### src/rtl/texture_rom_arbiter_if.sv
// rtl/texture_rom_arbiter_if.sv - requester, response and ROM bus bundle for texture_rom_arbiter
//
// Purpose: groups the per-requester handshake, the response strobes and the
// ROM address/data pair so the arbiter and its users share one port.
// Signals:
//   req_valid [NUM_REQ]        per-requester read request
//   req_addr  [NUM_REQ*ADDR_W] packed addresses, requester i at [i*ADDR_W +: ADDR_W]
//   req_ready [NUM_REQ]        one-hot grant, combinational
//   rom_addr  [ADDR_W]         registered ROM address
//   rom_q     [DATA_W]         ROM read data
//   rsp_valid [NUM_REQ]        registered one-hot response strobe
//   rsp_data  [DATA_W]         registered ROM word for the strobed requester
// Modports: slave = arbiter side, master = requesters plus ROM side.
interface texture_rom_arbiter_if #(
  parameter int NUM_REQ = 3,
  parameter int ADDR_W  = 8,
  parameter int DATA_W  = 8
);
  logic [NUM_REQ-1:0]        req_valid;
  logic [NUM_REQ*ADDR_W-1:0] req_addr;
  logic [NUM_REQ-1:0]        req_ready;
  logic [ADDR_W-1:0]         rom_addr;
  logic [DATA_W-1:0]         rom_q;
  logic [NUM_REQ-1:0]        rsp_valid;
  logic [DATA_W-1:0]         rsp_data;

  modport slave (
    input  req_valid, req_addr, rom_q,
    output req_ready, rom_addr, rsp_valid, rsp_data
  );

  modport master (
    output req_valid, req_addr, rom_q,
    input  req_ready, rom_addr, rsp_valid, rsp_data
  );
endinterface

### src/rtl/texture_rom_arbiter.sv
// rtl/texture_rom_arbiter.sv - shares one texture ROM between pixel-pipeline requesters
//
// Purpose: requester 0 (scan-out) normally wins; requesters 1..NUM_REQ-1 are
// served round-robin, and a starvation counter forces one of them through
// after STARVE_MAX consecutive losses to requester 0. One ROM read per cycle;
// a ROM_LAT-deep tag pipeline steers each returned word to its requester.
// Ports:
//   vga_clk      pixel clock, all state on posedge
//   reset_n      asynchronous active-low reset
//   frame_start  one-cycle pulse, resets rr pointer and starvation counter
//   bus          texture_rom_arbiter_if.slave (request/grant, ROM, response)
module texture_rom_arbiter #(
  parameter int NUM_REQ    = 3,
  parameter int ADDR_W     = 8,
  parameter int DATA_W     = 8,
  parameter int ROM_LAT    = 1,
  parameter int STARVE_MAX = 15
) (
  input logic                  vga_clk,
  input logic                  reset_n,
  input logic                  frame_start,
  texture_rom_arbiter_if.slave bus
);
  localparam int IDX_W = $clog2(NUM_REQ);
  localparam int CNT_W = $clog2(STARVE_MAX + 1);

  logic [IDX_W-1:0]   rr_ptr;
  logic [CNT_W-1:0]   starve_cnt;
  logic               starve;
  logic [NUM_REQ-1:0] low_valid;
  logic [NUM_REQ-1:0] rr_hi;
  logic [NUM_REQ-1:0] rr_src;
  logic [NUM_REQ-1:0] rr_pick;
  logic [NUM_REQ-1:0] gnt;
  logic [IDX_W-1:0]   gnt_idx;
  logic [ADDR_W-1:0]  gnt_addr;
  logic               any_low;
  logic               gnt_low;

  logic [ADDR_W-1:0]  rom_addr_q;
  logic [ROM_LAT-1:0] tag_v;
  logic [IDX_W-1:0]   tag_idx [ROM_LAT];
  logic [NUM_REQ-1:0] rsp_valid_q;
  logic [DATA_W-1:0]  rsp_data_q;

  assign starve    = (starve_cnt == CNT_W'(STARVE_MAX));
  assign low_valid = {bus.req_valid[NUM_REQ-1:1], 1'b0};
  assign any_low   = |low_valid;

  // Round-robin: lowest valid requester at or above rr_ptr; if none, wrap
  // around and take the lowest valid requester overall (bit 0 is masked off).
  always_comb begin
    rr_hi = '0;
    for (int k = 1; k < NUM_REQ; k++) begin
      rr_hi[k] = low_valid[k] && (k >= int'(rr_ptr));
    end
    rr_src  = (|rr_hi) ? rr_hi : low_valid;
    rr_pick = '0;
    for (int k = NUM_REQ - 1; k >= 1; k--) begin
      if (rr_src[k]) rr_pick = NUM_REQ'(1) << k;
    end
  end

  always_comb begin
    gnt = '0;
    if (!reset_n) begin
      gnt = '0;
    end else if (starve) begin
      gnt = rr_pick;
    end else if (bus.req_valid[0]) begin
      gnt = NUM_REQ'(1);
    end else begin
      gnt = rr_pick;
    end
  end

  always_comb begin
    gnt_idx  = '0;
    gnt_addr = '0;
    for (int k = 0; k < NUM_REQ; k++) begin
      if (gnt[k]) begin
        gnt_idx  = IDX_W'(k);
        gnt_addr = bus.req_addr[k*ADDR_W +: ADDR_W];
      end
    end
  end

  assign gnt_low       = |gnt[NUM_REQ-1:1];
  assign bus.req_ready = gnt;
  assign bus.rom_addr  = rom_addr_q;
  assign bus.rsp_valid = rsp_valid_q;
  assign bus.rsp_data  = rsp_data_q;

  always_ff @(posedge vga_clk or negedge reset_n) begin
    if (!reset_n) begin
      rr_ptr      <= IDX_W'(1);
      starve_cnt  <= '0;
      rom_addr_q  <= '0;
      tag_v       <= '0;
      for (int i = 0; i < ROM_LAT; i++) tag_idx[i] <= '0;
      rsp_valid_q <= '0;
      rsp_data_q  <= '0;
    end else begin
      // frame_start wins over this edge's pointer/counter update; the grant
      // already made this cycle used the old pointer.
      if (frame_start) begin
        rr_ptr <= IDX_W'(1);
      end else if (gnt_low) begin
        rr_ptr <= (gnt_idx == IDX_W'(NUM_REQ - 1)) ? IDX_W'(1) : gnt_idx + IDX_W'(1);
      end

      if (frame_start || gnt_low || !any_low) begin
        starve_cnt <= '0;
      end else if (gnt[0] && !starve) begin
        starve_cnt <= starve_cnt + CNT_W'(1);
      end

      if (|gnt) rom_addr_q <= gnt_addr;

      // Tag pipeline matches ROM latency; idle cycles push bubbles.
      tag_v[0]   <= |gnt;
      tag_idx[0] <= gnt_idx;
      for (int i = 1; i < ROM_LAT; i++) begin
        tag_v[i]   <= tag_v[i-1];
        tag_idx[i] <= tag_idx[i-1];
      end

      if (tag_v[ROM_LAT-1]) begin
        rsp_valid_q <= NUM_REQ'(1) << tag_idx[ROM_LAT-1];
        rsp_data_q  <= bus.rom_q;
      end else begin
        rsp_valid_q <= '0;
      end
    end
  end
endmodule

### src/flat_wrapper.sv
// flat-port wrapper written by rule: the top's interface ports become plain ports
module texture_rom_arbiter_flat 
#(
  parameter int NUM_REQ    = 3,
  parameter int ADDR_W     = 8,
  parameter int DATA_W     = 8,
  parameter int ROM_LAT    = 1,
  parameter int STARVE_MAX = 15
)
  (vga_clk, reset_n, frame_start, bus_req_valid, bus_req_addr, bus_rom_q, bus_req_ready, bus_rom_addr, bus_rsp_valid, bus_rsp_data);
  texture_rom_arbiter_if #(.NUM_REQ(NUM_REQ), .ADDR_W(ADDR_W), .DATA_W(DATA_W)) bus_i ();
  input logic vga_clk;
  input logic reset_n;
  input logic frame_start;
  input wire logic [$bits(bus_i.req_valid)-1:0] bus_req_valid;
  input wire logic [$bits(bus_i.req_addr)-1:0] bus_req_addr;
  input wire logic [$bits(bus_i.rom_q)-1:0] bus_rom_q;
  output wire logic [$bits(bus_i.req_ready)-1:0] bus_req_ready;
  output wire logic [$bits(bus_i.rom_addr)-1:0] bus_rom_addr;
  output wire logic [$bits(bus_i.rsp_valid)-1:0] bus_rsp_valid;
  output wire logic [$bits(bus_i.rsp_data)-1:0] bus_rsp_data;
  assign bus_i.req_valid = bus_req_valid;
  assign bus_i.req_addr = bus_req_addr;
  assign bus_i.rom_q = bus_rom_q;
  assign bus_req_ready = bus_i.req_ready;
  assign bus_rom_addr = bus_i.rom_addr;
  assign bus_rsp_valid = bus_i.rsp_valid;
  assign bus_rsp_data = bus_i.rsp_data;
  texture_rom_arbiter #(.NUM_REQ(NUM_REQ), .ADDR_W(ADDR_W), .DATA_W(DATA_W), .ROM_LAT(ROM_LAT), .STARVE_MAX(STARVE_MAX)) u_core (.vga_clk(vga_clk), .reset_n(reset_n), .frame_start(frame_start), .bus(bus_i));
endmodule
### config.mk
export PLATFORM = ihp-sg13g2
export DESIGN_NAME = texture_rom_arbiter_flat
export DESIGN_NICKNAME = d
export VERILOG_FILES = /design/src/rtl/texture_rom_arbiter_if.sv /design/src/rtl/texture_rom_arbiter.sv /design/src/flat_wrapper.sv
export SDC_FILE = /design/constraint.sdc
export NUM_CORES = 1
export LEC_CHECK = 0
export ABC_AREA = 1
export BUFFER_PORTS_ARGS = -buffer_cell sg13g2_buf_2
export CAP_MARGIN = 10
export CORE_AREA = 17 17 88 91
export DETAILED_ROUTE_END_ITERATION = 12
export DIE_AREA = 0 0 105 108
export MAX_ROUTING_LAYER = Metal4
export PLACE_DENSITY = 0.8
export SYNTH_ARGS = -nofsm -noshare
export SYNTH_HDL_FRONTEND = slang
export SYNTH_SLANG_ARGS = --single-unit
### constraint.sdc
create_clock -name vga_clk -period 1.8 [get_ports vga_clk]
set_clock_uncertainty 0.1 [all_clocks]
set_input_delay 0.36 -clock vga_clk [delete_from_list [all_inputs] [get_ports vga_clk]]
set_output_delay 0.36 -clock vga_clk [all_outputs]
set_load 0.05 [all_outputs]
### ihp-sg13g2_excerpts/config.mk
# Excerpt of ihp-sg13g2/config.mk
# The design's config.mk overrides what is set with ?=.
export DONT_USE_CELLS += \
sg13g2_lgcp_1 \
sg13g2_sighold \
sg13g2_slgcp_1 \
sg13g2_dfrbp_2
export IO_PLACER_V ?= Metal2
export IO_PLACER_H ?= Metal3
export MIN_ROUTING_LAYER    ?= Metal2
export MAX_ROUTING_LAYER    ?= Metal5
### ihp-sg13g2_excerpts/tech.lef
# Excerpt of ihp-sg13g2/lef/sg13g2_tech.lef
LAYER Metal1
  TYPE ROUTING ;
  DIRECTION HORIZONTAL ;
  PITCH 0.42 ;
  WIDTH 0.16 ;
END Metal1
LAYER Metal2
  TYPE ROUTING ;
  DIRECTION VERTICAL ;
  PITCH 0.48 ;
  WIDTH 0.20 ;
END Metal2
LAYER Metal3
  TYPE ROUTING ;
  DIRECTION HORIZONTAL ;
  PITCH 0.42 ;
  WIDTH 0.20 ;
END Metal3
LAYER Metal4
  TYPE ROUTING ;
  DIRECTION VERTICAL ;
  PITCH 0.48 ;
  WIDTH 0.20 ;
END Metal4
LAYER Metal5
  TYPE ROUTING ;
  DIRECTION HORIZONTAL ;
  PITCH 0.42 ;
  WIDTH 0.20 ;
END Metal5
# Excerpt of ihp-sg13g2/lef/sg13g2_stdcell.lef
SITE CoreSite
  CLASS CORE ;
  SIZE 0.48 BY 3.78 ;
END CoreSite
### ihp-sg13g2_excerpts/setRC.tcl
# Excerpt of ihp-sg13g2/setRC.tcl
# Resistance in kohm and capacitance in pF, per um of wire. Final timing uses extracted values instead.
set_layer_rc -layer Metal2 -resistance 2.53519E-03 -capacitance 1.69121E-04
set_layer_rc -layer Metal3 -resistance 1.54329E-03 -capacitance 1.82832E-04
set_layer_rc -layer Metal4 -resistance 6.31424E-04 -capacitance 1.66454E-04
set_layer_rc -layer Metal5 -resistance 6.84051E-04 -capacitance 8.57431E-05
set_wire_rc -signal -resistance 2.07259E-03 -capacitance 1.73072E-04
set_wire_rc -clock -resistance 2.48603E-03 -capacitance 1.44812E-04
### ihp-sg13g2_excerpts/cells.lib
/* Parts of the Liberty data used for synthesis and timing (excerpt, values as in the source). It
   holds, for a selection of cell families, the type with the most total area after synthesis of run
   1. Some cells of the worst setup path after synthesis of run 1 are included. Delay tables are
   given for some arcs of that path, cut to the rows and columns near its slews and loads.
   Everything else is left out. */
/* ihp-sg13g2/lib/sg13g2_stdcell_typ_1p20V_25C.lib */
library (sg13g2_stdcell_typ_1p20V_25C) {
  delay_model : table_lookup;
  capacitive_load_unit (1,pf);
  leakage_power_unit : "1pW";
  time_unit : "1ns";
  voltage_unit : "1V";
  nom_temperature : 25;
  nom_voltage : 1.2;
  operating_conditions (sg13g2_stdcell_typ_1p20V_25C) {
    process : 1;
    temperature : 25;
    voltage : 1.2;
  }
  lu_table_template (TIMING_DELAY_7x7ds1) {
    variable_1 : input_net_transition;
    variable_2 : total_output_net_capacitance;
  }
  cell (sg13g2_and2_1) {
    area : 9.072;
    pin (X) {
      direction : "output";
      function : "(A*B)";
      max_capacitance : 0.3;
      timing () {
        related_pin : "A";
        timing_sense : positive_unate;
        timing_type : combinational;
        cell_rise (TIMING_DELAY_7x7ds1) {
          index_1 ("0.0186, 0.0966, 0.174");
          index_2 ("0.039, 0.0648");
          values ( \
            "0.178785, 0.250414", \
            "0.211872, 0.283658", \
            "0.234048, 0.305842" \
          );
        }
      }
    }
    pin (A) {
      direction : "input";
      capacitance : 0.00254256;
    }
    pin (B) {
      direction : "input";
      capacitance : 0.00253612;
    }
  }
  cell (sg13g2_buf_4) {
    area : 14.5152;
    pin (X) {
      direction : "output";
      function : "A";
      max_capacitance : 1.2;
      timing () {
        related_pin : "A";
        timing_sense : positive_unate;
        timing_type : combinational;
        cell_rise (TIMING_DELAY_7x7ds1) {
          index_1 ("0.0186, 0.0966");
          index_2 ("0.001, 0.0936, 0.156");
          values ( \
            "0.0708627, 0.146472, 0.190494", \
            "0.112562, 0.189354, 0.233147" \
          );
        }
      }
    }
    pin (A) {
      direction : "input";
      capacitance : 0.00370215;
    }
  }
  cell (sg13g2_dfrbpq_1) {
    area : 48.9888;
    cell_leakage_power : 510.516;
    pin (Q) {
      direction : "output";
      function : "IQ";
      max_capacitance : 0.3;
    }
    pin (CLK) {
      direction : "input";
      capacitance : 0.00276968;
    }
    pin (D) {
      direction : "input";
      capacitance : 0.00141962;
    }
    pin (RESET_B) {
      direction : "input";
      capacitance : 0.00508666;
    }
    ff (IQ,IQN) {
      clear : "RESET_B'";
      clocked_on : "CLK";
      next_state : "D";
    }
  }
  cell (sg13g2_mux2_1) {
    area : 18.144;
    cell_leakage_power : 246.339;
    pin (X) {
      direction : "output";
      function : "(!S*A0)+(S*A1)";
      max_capacitance : 0.3;
    }
    pin (A0) {
      direction : "input";
      capacitance : 0.00278055;
    }
    pin (A1) {
      direction : "input";
      capacitance : 0.00288461;
    }
    pin (S) {
      direction : "input";
      capacitance : 0.00505031;
    }
  }
  cell (sg13g2_nand3_1) {
    area : 9.072;
    cell_leakage_power : 87.1848;
    pin (Y) {
      direction : "output";
      function : "!(A*B*C)";
      max_capacitance : 0.3;
    }
    pin (A) {
      direction : "input";
      capacitance : 0.00287977;
    }
    pin (B) {
      direction : "input";
      capacitance : 0.00300949;
    }
    pin (C) {
      direction : "input";
      capacitance : 0.00297917;
    }
  }
  cell (sg13g2_nor2b_1) {
    area : 9.072;
    cell_leakage_power : 130.258;
    pin (Y) {
      direction : "output";
      function : "!(A+!B_N)";
      max_capacitance : 0.3;
    }
    pin (A) {
      direction : "input";
      capacitance : 0.00292348;
    }
    pin (B_N) {
      direction : "input";
      capacitance : 0.00226593;
    }
  }
  cell (sg13g2_nor2b_2) {
    area : 12.7008;
    pin (Y) {
      direction : "output";
      function : "!(A+!B_N)";
      max_capacitance : 0.6;
      timing () {
        related_pin : "A";
        timing_sense : negative_unate;
        timing_type : combinational;
        cell_rise (TIMING_DELAY_7x7ds1) {
          index_1 ("0.0186, 0.0966");
          index_2 ("0.001, 0.0468");
          values ( \
            "0.0307219, 0.166918", \
            "0.0513053, 0.202243" \
          );
        }
      }
      timing () {
        related_pin : "B_N";
        timing_sense : positive_unate;
        timing_type : combinational;
        cell_fall (TIMING_DELAY_7x7ds1) {
          index_1 ("0.0186, 0.0966, 0.174");
          index_2 ("0.001, 0.0468");
          values ( \
            "0.0700496, 0.129777", \
            "0.10684, 0.167617", \
            "0.131482, 0.193655" \
          );
        }
      }
    }
    pin (A) {
      direction : "input";
      capacitance : 0.00567165;
    }
    pin (B_N) {
      direction : "input";
      capacitance : 0.00268047;
    }
  }
}
# == Yosys cells after proc, flatten, opt, wreduce, memory -nomap -nowiden ==
# Index checks and enable logic that the tools add are counted.
# totals
output_inout_bits,22
word_cells,44
inputBits,38
ff_bits,28
# classes
eq_ne,2
n_mux,17
n_shift,1
add_sub_neg,2
magnitude_cmp,2
reduce_logical,13
# ops
op,n
8-bit two-way mux,3
3-bit two-way mux,7
2-bit two-way mux,4
4-bit two-way mux,2
2-bit OR reduction,3
"4-bit by 1-bit adder with 4-bit output, second input constant",1
"4-bit == test, second input constant",1
2-bit nonzero test,2
1-bit logical AND,3
3-bit OR reduction,1
"1-bit by 2-bit << shifter with 3-bit output, first input constant",1
"2-bit by 1-bit adder with 2-bit output, second input constant",1
"2-bit == test, second input constant",1
"1-bit by 2-bit >= comparator with 1-bit output, first input constant",1
"2-bit >= comparator, first input constant",1
1-bit zero test,2
1-bit logical OR,2
1-bit two-way mux,1

# == Longest topological paths before layout ==
# Gate-level depths: netlist of run 1.
# depth
ltp_word,15
ltp_mapped,10

# == Least setup slack after synthesis of run 1 ==
# OpenSTA, ideal clock, no wires.
# synth_timing
kind,input to output
start,in bus_req_valid[0]
end,out bus_req_ready[2]
arrival_ps,917
setup_slack_ps,423
stages,5
t_required_ps,1340
n_path_buf,2
cell_sequence,nor2b_2 > nor2b_2 > buf_4 > buf_4 > and2_1
# synth_between
elab_chain_len,3
# synth_rtl
item,line_no,text
from (decl),flat_wrapper.sv:15,input wire logic [$bits(bus_i.req_valid)-1:0] bus_req_valid;
3-bit two-way mux,texture_rom_arbiter.sv:70,end else if (bus.req_valid[0]) begin
3-bit two-way mux,texture_rom_arbiter.sv:68,end else if (starve) begin
3-bit two-way mux,texture_rom_arbiter.sv:66,if (!reset_n) begin
to (decl),flat_wrapper.sv:18,output wire logic [$bits(bus_i.req_ready)-1:0] bus_req_ready;
# No other way between the ends.

# == Worst setup path in the final report of run 1 ==
# layout_timing
start,reg u_core.starve_cnt[0]
end,out bus_req_ready[1]
# layout_between
elab_chain_len,3
# layout_rtl
item,line_no,text
from (decl),texture_rom_arbiter.sv:28,logic [CNT_W-1:0] starve_cnt;
from (signal assigned),texture_rom_arbiter.sv:115,starve_cnt <= starve_cnt + CNT_W'(1);
4-bit == test,texture_rom_arbiter.sv:46,assign starve = (starve_cnt == CNT_W'(STARVE_MAX));
3-bit two-way mux,texture_rom_arbiter.sv:68,
3-bit two-way mux,texture_rom_arbiter.sv:66,
# No other way between the ends.

# == Use of the excerpt's cells after synthesis of run 1 ==
# synth_cell_usage
cell,n,total_area_um2
dfrbpq_1,28,1371.7
nand3_1,28,254.0
mux2_1,8,145.2
nor2b_1,10,90.7
buf_4,3,43.5
nor2b_2,2,25.4
and2_1,2,18.1
types not in the excerpt (12),58,451.8
total,139,2400.5

# == Slew, load and delay along the worst setup path after synthesis of run 1 ==
# OpenSTA, ideal clock, no wires.
# synth_launch
kind,input to output
input_arrival_ns,0.3600
# synth_arcs
cell,pins,edges,input_transition_ns,fanout,load_pF,arc_delay_ns
nor2b_2,B_N to Y,fall to fall,0.0000,3,0.0112,0.0745
nor2b_2,A to Y,fall to rise,0.0347,1,0.0039,0.0436
buf_4,A to X,rise to rise,0.0371,10,0.0301,0.1046
buf_4,A to X,rise to rise,0.0474,10,0.0288,0.1091
and2_1,A to X,rise to rise,0.0465,2,0.0514,0.2251
# synth_capture
arrival_ns,0.9169
t_required_ns,1.3400
setup_slack_ns,0.4231

==> flow_metrics.env, run 1 <==
export IMPL_synth_top_area_cell="dfrbpq_1"
export IMPL_die_width_um=105
export IMPL_r2r_end="u_core.bus.rom_addr[5]"
export IMPL_nets=250
export IMPL_vias=1168
export IMPL_vias_per_cell=5.562
export IMPL_crit_chain="nand2_2 -> nor2_1 -> nor2b_2 -> nor2b_2 -> and2_1 -> buf_2"
export IMPL_clock_sinks=28
export IMPL_cp_start_kind="flop"
export IMPL_fillCellCount=271
export IMPL_crit_slowest_cell="dfrbpq_1"
export IMPL_start_util_pct=47.37
export IMPL_ios=60
export IMPL_grt_busiest_layer="Metal2"
export IMPL_h_tree_depth=2
export IMPL_grt_pass1_vias=1279
export IMPL_metal3_usage_pct=10.80
export IMPL_yosysUniqueCellTypes=19
export IMPL_rows=19
export IMPL_antenna_found_initial=0
export IMPL_drive_above_1_share_pct=33.33
export IMPL_tightestPinTransition_ns=0.3157
export IMPL_synth_seq_cells=28
export IMPL_dp_hpwl_um=4104
export IMPL_synth_cell_area_um2=2400
export IMPL_syn_num_nets=177
export IMPL_die_h_um=108
export IMPL_area_growth_pct=26.53
export IMPL_gr_usage_metal4_pct=0
export IMPL_postRouteWirelength_um=4841
export IMPL_synth_comb_area_leader="simple AND/OR/NAND/NOR gates"
export IMPL_path_common_cell="nor2b_2"
export IMPL_timing_hold_ws_ns=0.1585
export IMPL_grt_util_metal2_pct=14.76
export IMPL_post_synth_top_count_cell="nand2_1"
export IMPL_synth_area_leaders="dfrbpq_1, nand3_1, nand2_1, mux2_1, nor2b_1"
export IMPL_drcViolationCount=0
export IMPL_arrival_ns=1.04
export IMPL_holdCritPathClass="flop to flop"
export IMPL_fmax_mhz=668.0
export IMPL_p_total_uw=1401
export IMPL_first_iter_violations=29
export IMPL_ys_seq_area_share_pct=57.14
export IMPL_p_leak_uw=0.1440
export IMPL_path_max_fanout=5
export IMPL_grt_max_degree=9
export IMPL_ir_drop_uv=3980
export IMPL_drv_fanout=0
export IMPL_criticalPathCategory="flop to output port"
export IMPL_cts_buffers=5
export IMPL_min_period_ns=1.497
export IMPL_rr_worst_depth=8
export IMPL_drv_cap=0
export IMPL_place_gp_congestion=0.7445
export IMPL_taps=0
export IMPL_crit_path_start="u_core.starve_cnt[0]"
export IMPL_netlist_top_cells_count="nand2_1, dfrbpq_1, nand3_1"
export IMPL_critPathBufInv=1
export IMPL_cts_resized=0
export IMPL_syn_area_per_cell_um2=17.27
export IMPL_p_per_area_nw_per_um2=461.1
export IMPL_insertion_delay_ns=0.20
export IMPL_reg2reg_slack_ns=0.56
export IMPL_hold_end="u_core.bus.rsp_valid[0]"
export IMPL_ys_flop_type="dfrbpq_1"
export IMPL_finalSetupTns_ns=0
export IMPL_crit_family="simple AND/OR/NAND/NOR gates"
export IMPL_hold_viol_final=0
export IMPL_antenna_cells=0
export IMPL_yosysWarnings=1
export IMPL_grt_first_pass_wirelength_um=7992
export IMPL_synth_compound_area_share_pct=1.738
export IMPL_rr_startpoint="u_core.starve_cnt[0]"
export IMPL_cts_buffer_depth=2
export IMPL_hold_start="u_core.tag_idx[1]"
export IMPL_rsz0062_at_grt="false"
export IMPL_syn_inst=139
export IMPL_final_setup_viol_count=0
export IMPL_min_period_over_period_pct=83.16
export IMPL_wl_per_cell_um=23.05
export IMPL_root_buffer="buf_4"
export IMPL_netlist_area_leader_share_pct=57.14
export IMPL_yosys_area_share_xor_xnor_pct=1.209
export IMPL_slowest_delay_ns=0.22
export IMPL_clk_pin_slew_ns=0.05
export IMPL_postCtsSetupRepairBufs=0
export IMPL_hold_buffers=0
export IMPL_first_pass_iters=4
export IMPL_grt_overflow_total=0
export IMPL_core_um2=5068
export IMPL_cp_required_ns=1.34
export IMPL_fp_dieArea_um2=11340
export IMPL_holdPathStages=1
export IMPL_worst_setup_path_end_kind="output port"
export IMPL_ant_nets=0
export IMPL_final_max_slew_violation_count=0
export IMPL_muxShareOfSynthArea_pct=6.047
export IMPL_cts_tree="built"
export IMPL_portBuffers=59
export IMPL_track_usage_pct=8.708
export IMPL_relSlewSlack_pct=87.41
export IMPL_synth_simple_area_share_pct=29.55
export IMPL_status="finished clean"
## power by group
group	internal [uW]	switching [uW]
combinational	89.2	163
sequential	907	18.8
clock	103	119
total	1100	301
## through the flow
step	instance area (um^2)	utilization (%)	cells	worst slack, ns
6_report	3037	59.94	210	0.3031
5_1_grt	3037	59.94	210	0.1971
4_1_cts	3037	59.94	210	0.2782
3_5_place_dp	2965	58.50	205	0.4013
3_3_place_gp	2965	58.50	205	0.4189
2_1_floorplan	2400	-	139	0.4231
## how the worst max path moves through the flow
stage | to | slack [ns] | depth (start not counted)
finish | bus_req_ready[1] | 0.30 | 6
global route | bus_req_ready[1] | 0.20 | 6
CTS | bus_req_ready[1] | 0.28 | 6
detailed placement | bus_req_ready[0] | 0.40 | 5
global placement | bus_req_ready[0] | 0.42 | 5
floorplan | bus_req_ready[2] | 0.42 | 5
## placed cells by master, fill, tap and decap left out, drive strengths merged
master and instances:
a21oi 2, and2 2, and3 1, buf 76
dfrbpq 28, inv 8, mux2 8, nand2 33
nand3 28, nor2 6, nor2b 12, nor3 2
o21ai 2, xor2 2
## flip-flops by register name, summed over array words and instances, names as in the netlist
name / count
u_core.bus.rsp_data: 8
u_core.tag_idx: 2
u_core.rr_ptr: 2
u_core.bus.rom_addr: 8
u_core.tag_v: 1
u_core.bus.rsp_valid: 3
u_core.starve_cnt: 4
## cell families (layout without fill, tap and decap cells)
family | count (synthesis) | in the layout
xor gates and xnor gates | 2 | 2
DFF | 28 | 28
buffers and inverters | 13 | 84
muxes | 8 | 8
AOI/OAI and AO/OA | 4 | 4
and+or+nand+nor | 84 | 84
## layer usage
metal | share of wire, % | up-vias | routed length, um
Metal2 | 49 | 527 | 2393
Metal1 | - | 620 | -
Metal4 | 1.6 | 0 | 78
Metal5 | 0 | - | 0
Metal3 | 49 | 21 | 2369
## worst register-to-register path, delay by kind of cell (launching register included)
| family | cells | stage delay (ns) |
|---|---|---|
| AND/OR/NAND/NOR | 6 | 0.44 |
| flip-flops | 1 | 0.22 |
| AO/OA/AOI/OAI | 1 | 0.20 |
| buffers and inverters | 1 | 0.17 |
## final cells by class
type	instances	area [um^2]	share of cell area, %
Sequential cell	28	1372	45.16
Multi-Input combinational cell	98	925.3	30.47
Timing Repair Buffer	71	622.3	20.49
Clock buffer	5	72.58	2.389
Inverter	8	45.36	1.493
Power figures use the tool's default switching activity.
==> run 2, diff against run 1 <==
==> constraint.sdc (replaced) <==
create_clock -name vga_clk -period 1.4 [get_ports vga_clk]
set_clock_uncertainty 0.1 [all_clocks]
set_input_delay 0.28 -clock vga_clk [delete_from_list [all_inputs] [get_ports vga_clk]]
set_output_delay 0.28 -clock vga_clk [all_outputs]
set_load 0.05 [all_outputs]
==> run 2 against run 1 <==
Non-clock buffer count up 4; design area grew 1.4%; routed wire length up 6.2%; sequential share of layout area fell by 0.58 points; clock power increased by 29%; final cell count increased by 1.9%; core utilization up 0.86 points; combinational power grew 31%; flip-flop and latch count stayed put; count of clock-buffer cells in the layout did not move; via count shrank 1.4%.
==> flow_metrics.env, run 2 (same netlist as run 1, synthesis figures left out) <==
export IMPL_wl_per_cell_um=24.01
export IMPL_insertion_delay_ns=0.19
export IMPL_start_util_pct=47.37
export IMPL_min_period_over_period_pct=93.41
export IMPL_clock_sinks=28
export IMPL_taps=0
export IMPL_vias=1152
export IMPL_final_common_cell="buf_2"
export IMPL_multi_input_area_um2=927.2
export IMPL_hold_viol_final=0
export IMPL_die_h_um=108
export IMPL_grt_first_pass_wirelength_um=8049
export IMPL_portBuffers=59
export IMPL_rsz0062_at_grt="false"
export IMPL_clk_pin_slew_ns=0.05
export IMPL_status="finished clean"
export IMPL_cp_start_kind="flop"
export IMPL_seqCellArea_um2=1374
export IMPL_dp_slack_ns=0.1586
export IMPL_r2r_end="u_core.bus.rom_addr[7]"
export IMPL_cts_buffer_depth=2
export IMPL_holdCritPathClass="flop to flop"
export IMPL_area_growth_pct=28.34
export IMPL_relSlewSlack_pct=91.52
export IMPL_cts_buffers=5
export IMPL_p_leak_uw=0.1441
export IMPL_criticalPathCategory="flop to output port"
export IMPL_crit_path_start="u_core.starve_cnt[0]"
export IMPL_fp_dieArea_um2=11340
export IMPL_postRouteWirelength_um=5139
export IMPL_ant_nets=0
export IMPL_rr_worst_depth=9
export IMPL_drv_cap=0
export IMPL_root_buffer="buf_4"
export IMPL_h_tree_depth=2
export IMPL_critPathCapture="bus_req_ready[1]"
export IMPL_setup_slack_ns=0.09230
export IMPL_place_gp_congestion=0.7400
export IMPL_drcViolationCount=0
export IMPL_rows=19
export IMPL_grt_max_degree=9
export IMPL_drive_above_1_share_pct=33.64
export IMPL_antenna_cells=0
export IMPL_arrival_ns=0.93
export IMPL_grt_pass1_vias=1206
export IMPL_reg2reg_slack_ns=0.21
export IMPL_vias_per_cell=5.383
export IMPL_ios=60
export IMPL_ir_drop_uv=3952
export IMPL_cp_required_ns=1.02
export IMPL_min_period_ns=1.308
export IMPL_path_max_fanout=4
export IMPL_first_iter_violations=89
export IMPL_mostFrequentLayoutCells="buf_2, nand2_1, nand3_1, dfrbpq_1, buf_1"
export IMPL_tightestPinTransition_ns=0.2125
export IMPL_grt_overflow_total=0
export IMPL_drv_fanout=0
export IMPL_final_max_slew_violation_count=0
export IMPL_die_width_um=105
export IMPL_cts_tree="built"
export IMPL_fillCellCount=271
export IMPL_final_setup_viol_count=0
export IMPL_fmax_mhz=764.7
export IMPL_finalSetupTns_ns=0
export IMPL_antenna_found_initial=0
export IMPL_nets=254
export IMPL_dp_hpwl_um=4405
export IMPL_core_um2=5068
export IMPL_first_pass_iters=4
export IMPL_rr_startpoint="u_core.starve_cnt[0]"
export IMPL_worst_setup_path_end_kind="output port"
export IMPL_track_usage_pct=8.896
export IMPL_p_per_area_nw_per_um2=587.2
==> run 2: cell types whose count changed in the layout (fill, tap and decap cells not counted), sizes merged <==
cell | previous run | this run
buf | 76 | 80
==> run 2: how the worst min path moves through the flow <==
stage                                 start                 endpoint  slack, ns  depth (start not counted)
after floorplan           u_core.tag_idx[1]  u_core.bus.rsp_valid[0]       0.14                          1
after global placement    u_core.tag_idx[1]  u_core.bus.rsp_valid[0]       0.14                          1
after detailed placement  u_core.tag_idx[1]  u_core.bus.rsp_valid[0]       0.14                          1
after CTS                 u_core.tag_idx[1]  u_core.bus.rsp_valid[0]       0.16                          1
after global routing           bus_rom_q[3]   u_core.bus.rsp_data[3]       0.17                          2
final                     u_core.tag_idx[1]  u_core.bus.rsp_valid[0]       0.16                          1
==> run 2: where the power goes <==
part / switching, uW / internal (uW)
clock: 154 / 132
combinational: 214 / 117
sequential: 24.6 / 1170
==> run 2: repair_timing <==
action,CTS,global route
setup endpoints to repair,1,2
setup buffers,0,2
hold buffers,0,0
resized for setup,1,3
==> run 2: per-layer routing <==
metal / up-vias / routed length [um] / GRT usage, %
Metal5: - / 0 / -
Metal4: 0 / 110 / 0
Metal3: 29 / 2334 / 10.18
Metal2: 494 / 2694 / 16.16
Metal1: 629 / - / -
==> run 2: area by class of cell <==
type	instances	share of cell area (%)
timing repair buffer	75	21.50
multi-input combinational	98	30.09
inverter	8	1.472
clock buffer	5	2.356
sequential	28	44.58
==> run 2: metrics by stage <==
stage               power, uW  hold WS (ns)  std cells  util, %  instance area, um^2
global route             1881        0.1663        214    60.79                 3081
global placement         1525        0.1398        207    58.79                 2979
CTS                      1823        0.1634        212    60.33                 3057
floorplan                1406        0.1364        139        -                 2400
finish                   1809        0.1627        214    60.79                 3081
detailed placement       1537        0.1430        207    58.79                 2979
==> run 2: critical path, cell delays in order, from the launching register on <==
cell	delay [ns]
dfrbpq_2	0.21
nand2_2	0.06
nor2_1	0.08
nor2b_2	0.06
nor2b_2	0.07
and2_2	0.12
buf_4	0.12
==> run 3, diff against run 2 <==
==> constraint.sdc (replaced) <==
create_clock -name vga_clk -period 1.6 [get_ports vga_clk]
set_clock_uncertainty 0.1 [all_clocks]
set_input_delay 0.32 -clock vga_clk [delete_from_list [all_inputs] [get_ports vga_clk]]
set_output_delay 0.32 -clock vga_clk [all_outputs]
set_load 0.05 [all_outputs]
==> run 3 against run 2 <==
Sequential share of layout area grew 0.26 points; core utilization down 0.43 points; sequential power fell by 13%; largest power group unchanged; largest cell class unchanged.
==> flow_metrics.env, run 3 (same netlist as run 1, synthesis figures left out) <==
export IMPL_status="finished clean"
export IMPL_reg2reg_slack_ns=0.31
export IMPL_wl_per_cell_um=22.74
export IMPL_ir_drop_uv=3946
export IMPL_p_per_area_nw_per_um2=514.8
export IMPL_hold_start="u_core.tag_idx[1]"
export IMPL_slowest_delay_ns=0.22
export IMPL_p_clk_share_pct=15.6
export IMPL_fmax_mhz=681.8
export IMPL_drcViolationCount=0
export IMPL_crit_chain="nand2_2 -> nor2_1 -> nor2b_2 -> nor2b_2 -> and2_1 -> buf_2"
export IMPL_criticalPathCategory="flop to output port"
export IMPL_first_iter_violations=83
export IMPL_taps=0
export IMPL_clock_sinks=28
export IMPL_hold_buffers=0
export IMPL_cp_start_kind="flop"
export IMPL_start_util_pct=47.37
export IMPL_holdPathStages=1
export IMPL_vias_per_cell=5.286
export IMPL_pwr_share_comb_pct=18.2
export IMPL_hold_viol_final=0
export IMPL_critPathBufInv=1
export IMPL_area_growth_pct=27.44
export IMPL_die_h_um=108
export IMPL_first_pass_iters=4
export IMPL_clk_pin_slew_ns=0.05
export IMPL_rr_worst_depth=9
export IMPL_postRouteWirelength_um=4843
export IMPL_p_leak_uw=0.1423
export IMPL_track_usage_pct=8.343
export IMPL_drive_above_1_share_pct=32.86
export IMPL_fin_cells=213
export IMPL_rows=19
export IMPL_drv_fanout=0
export IMPL_finalSetupTns_ns=0
export IMPL_r2r_end="u_core.bus.rom_addr[5]"
export IMPL_swShare_pct=21.39
export IMPL_crit_family="simple AND/OR/NAND/NOR gates"
export IMPL_p_switching_uw=336.9
export IMPL_die_width_um=105
export IMPL_grt_first_pass_wirelength_um=7610
export IMPL_ios=60
export IMPL_min_period_ns=1.467
export IMPL_cts_tree="built"
export IMPL_grt_pass1_vias=1206
export IMPL_cts_buffers=5
export IMPL_arrival_ns=1.05
export IMPL_fp_dieArea_um2=11340
export IMPL_p_int_uw=1238
export IMPL_utilization_pct=60.37
export IMPL_ant_nets=0
export IMPL_final_common_cell="buf_2"
export IMPL_path_common_cell="nor2b_2"
export IMPL_dp_hpwl_um=4081
export IMPL_worst_setup_path_end_kind="output port"
export IMPL_final_max_slew_violation_count=0
export IMPL_antenna_found_initial=0
export IMPL_path_max_fanout=5
export IMPL_antenna_cells=0
export IMPL_hold_end="u_core.bus.rsp_valid[0]"
export IMPL_rsz0062_at_grt="false"
export IMPL_placed_cells=208
export IMPL_min_period_over_period_pct=91.66
export IMPL_relSlewSlack_pct=90.26
export IMPL_cts_buffer_depth=2
export IMPL_nets=253
export IMPL_h_tree_depth=2
export IMPL_cp_required_ns=1.18
export IMPL_drv_cap=0
export IMPL_crit_slowest_cell="dfrbpq_1"
export IMPL_vias=1126
export IMPL_root_buffer="buf_4"
export IMPL_fillCellCount=275
export IMPL_sequentialPowerShare_pct=66.1
export IMPL_grt_max_degree=9
export IMPL_insertion_delay_ns=0.19
export IMPL_cp_depth=6
export IMPL_place_gp_congestion=0.7154
export IMPL_tightestPinTransition_ns=0.2443
export IMPL_holdCritPathClass="flop to flop"
export IMPL_mostFrequentLayoutCells="buf_2, nand2_1, nand3_1, dfrbpq_1, buf_1"
export IMPL_grt_overflow_total=0
export IMPL_core_um2=5068
export IMPL_cts_resized=0
export IMPL_portBuffers=59
export IMPL_final_setup_viol_count=0
export IMPL_postCtsSetupRepairBufs=0
export IMPL_rr_startpoint="u_core.starve_cnt[0]"
==> run 3: changes by cell type in the layout (fill, tap and decap cells not counted), sizes merged <==
cell	before	now
buf	80	79
==> run 3: final cells by class <==
cell class	count	area (um^2)	area share, %
clock buffer	5	72.58	2.372
inverter	8	45.36	1.483
multi-input combinational	98	925.3	30.25
sequential	28	1372	44.84
timing repair buffer	74	644.1	21.06
==> run 3: worst max-delay path by stage <==
stage,start,to
5_1_grt,u_core.starve_cnt[2],bus_req_ready[1]
4_1_cts,u_core.starve_cnt[0],bus_req_ready[1]
6_report,u_core.starve_cnt[0],bus_req_ready[1]
3_3_place_gp,bus_req_valid[0],bus_req_ready[1]
3_5_place_dp,bus_req_valid[0],u_core.bus.rom_addr[0]
2_1_floorplan,bus_req_valid[0],bus_req_ready[2]
==> run 3: power groups by stage <==
stage | Combinational (uW) | Sequential [uW] | Clock, uW
after global routing | 307 | 1050 | 275
after global placement | 284 | 1050 | 0
after CTS | 291 | 1040 | 254
after floorplan | 76.8 | 1150 | 0
after detailed placement | 288 | 1050 | 0
final | 287 | 1040 | 246
==> run 3: layer usage <==
layer	track usage, %	up-vias	wire length, um
Metal4	0	0	32
Metal2	14.72	492	2504
Metal5	-	-	0
Metal1	-	626	-
Metal3	9.893	8	2306
==> run 3: stage by stage <==
step           setup WS, ns  total power, uW  hold slack [ns]  area (um^2)
6_report             0.1334             1575           0.1525         3059
3_5_place_dp         0.3004             1342           0.1419         2987
4_1_cts              0.1237             1586           0.1549         3059
2_1_floorplan        0.3031             1230           0.1364         2400
3_3_place_gp         0.3442             1335           0.1390         2987
5_1_grt             0.03965             1627           0.1609         3059
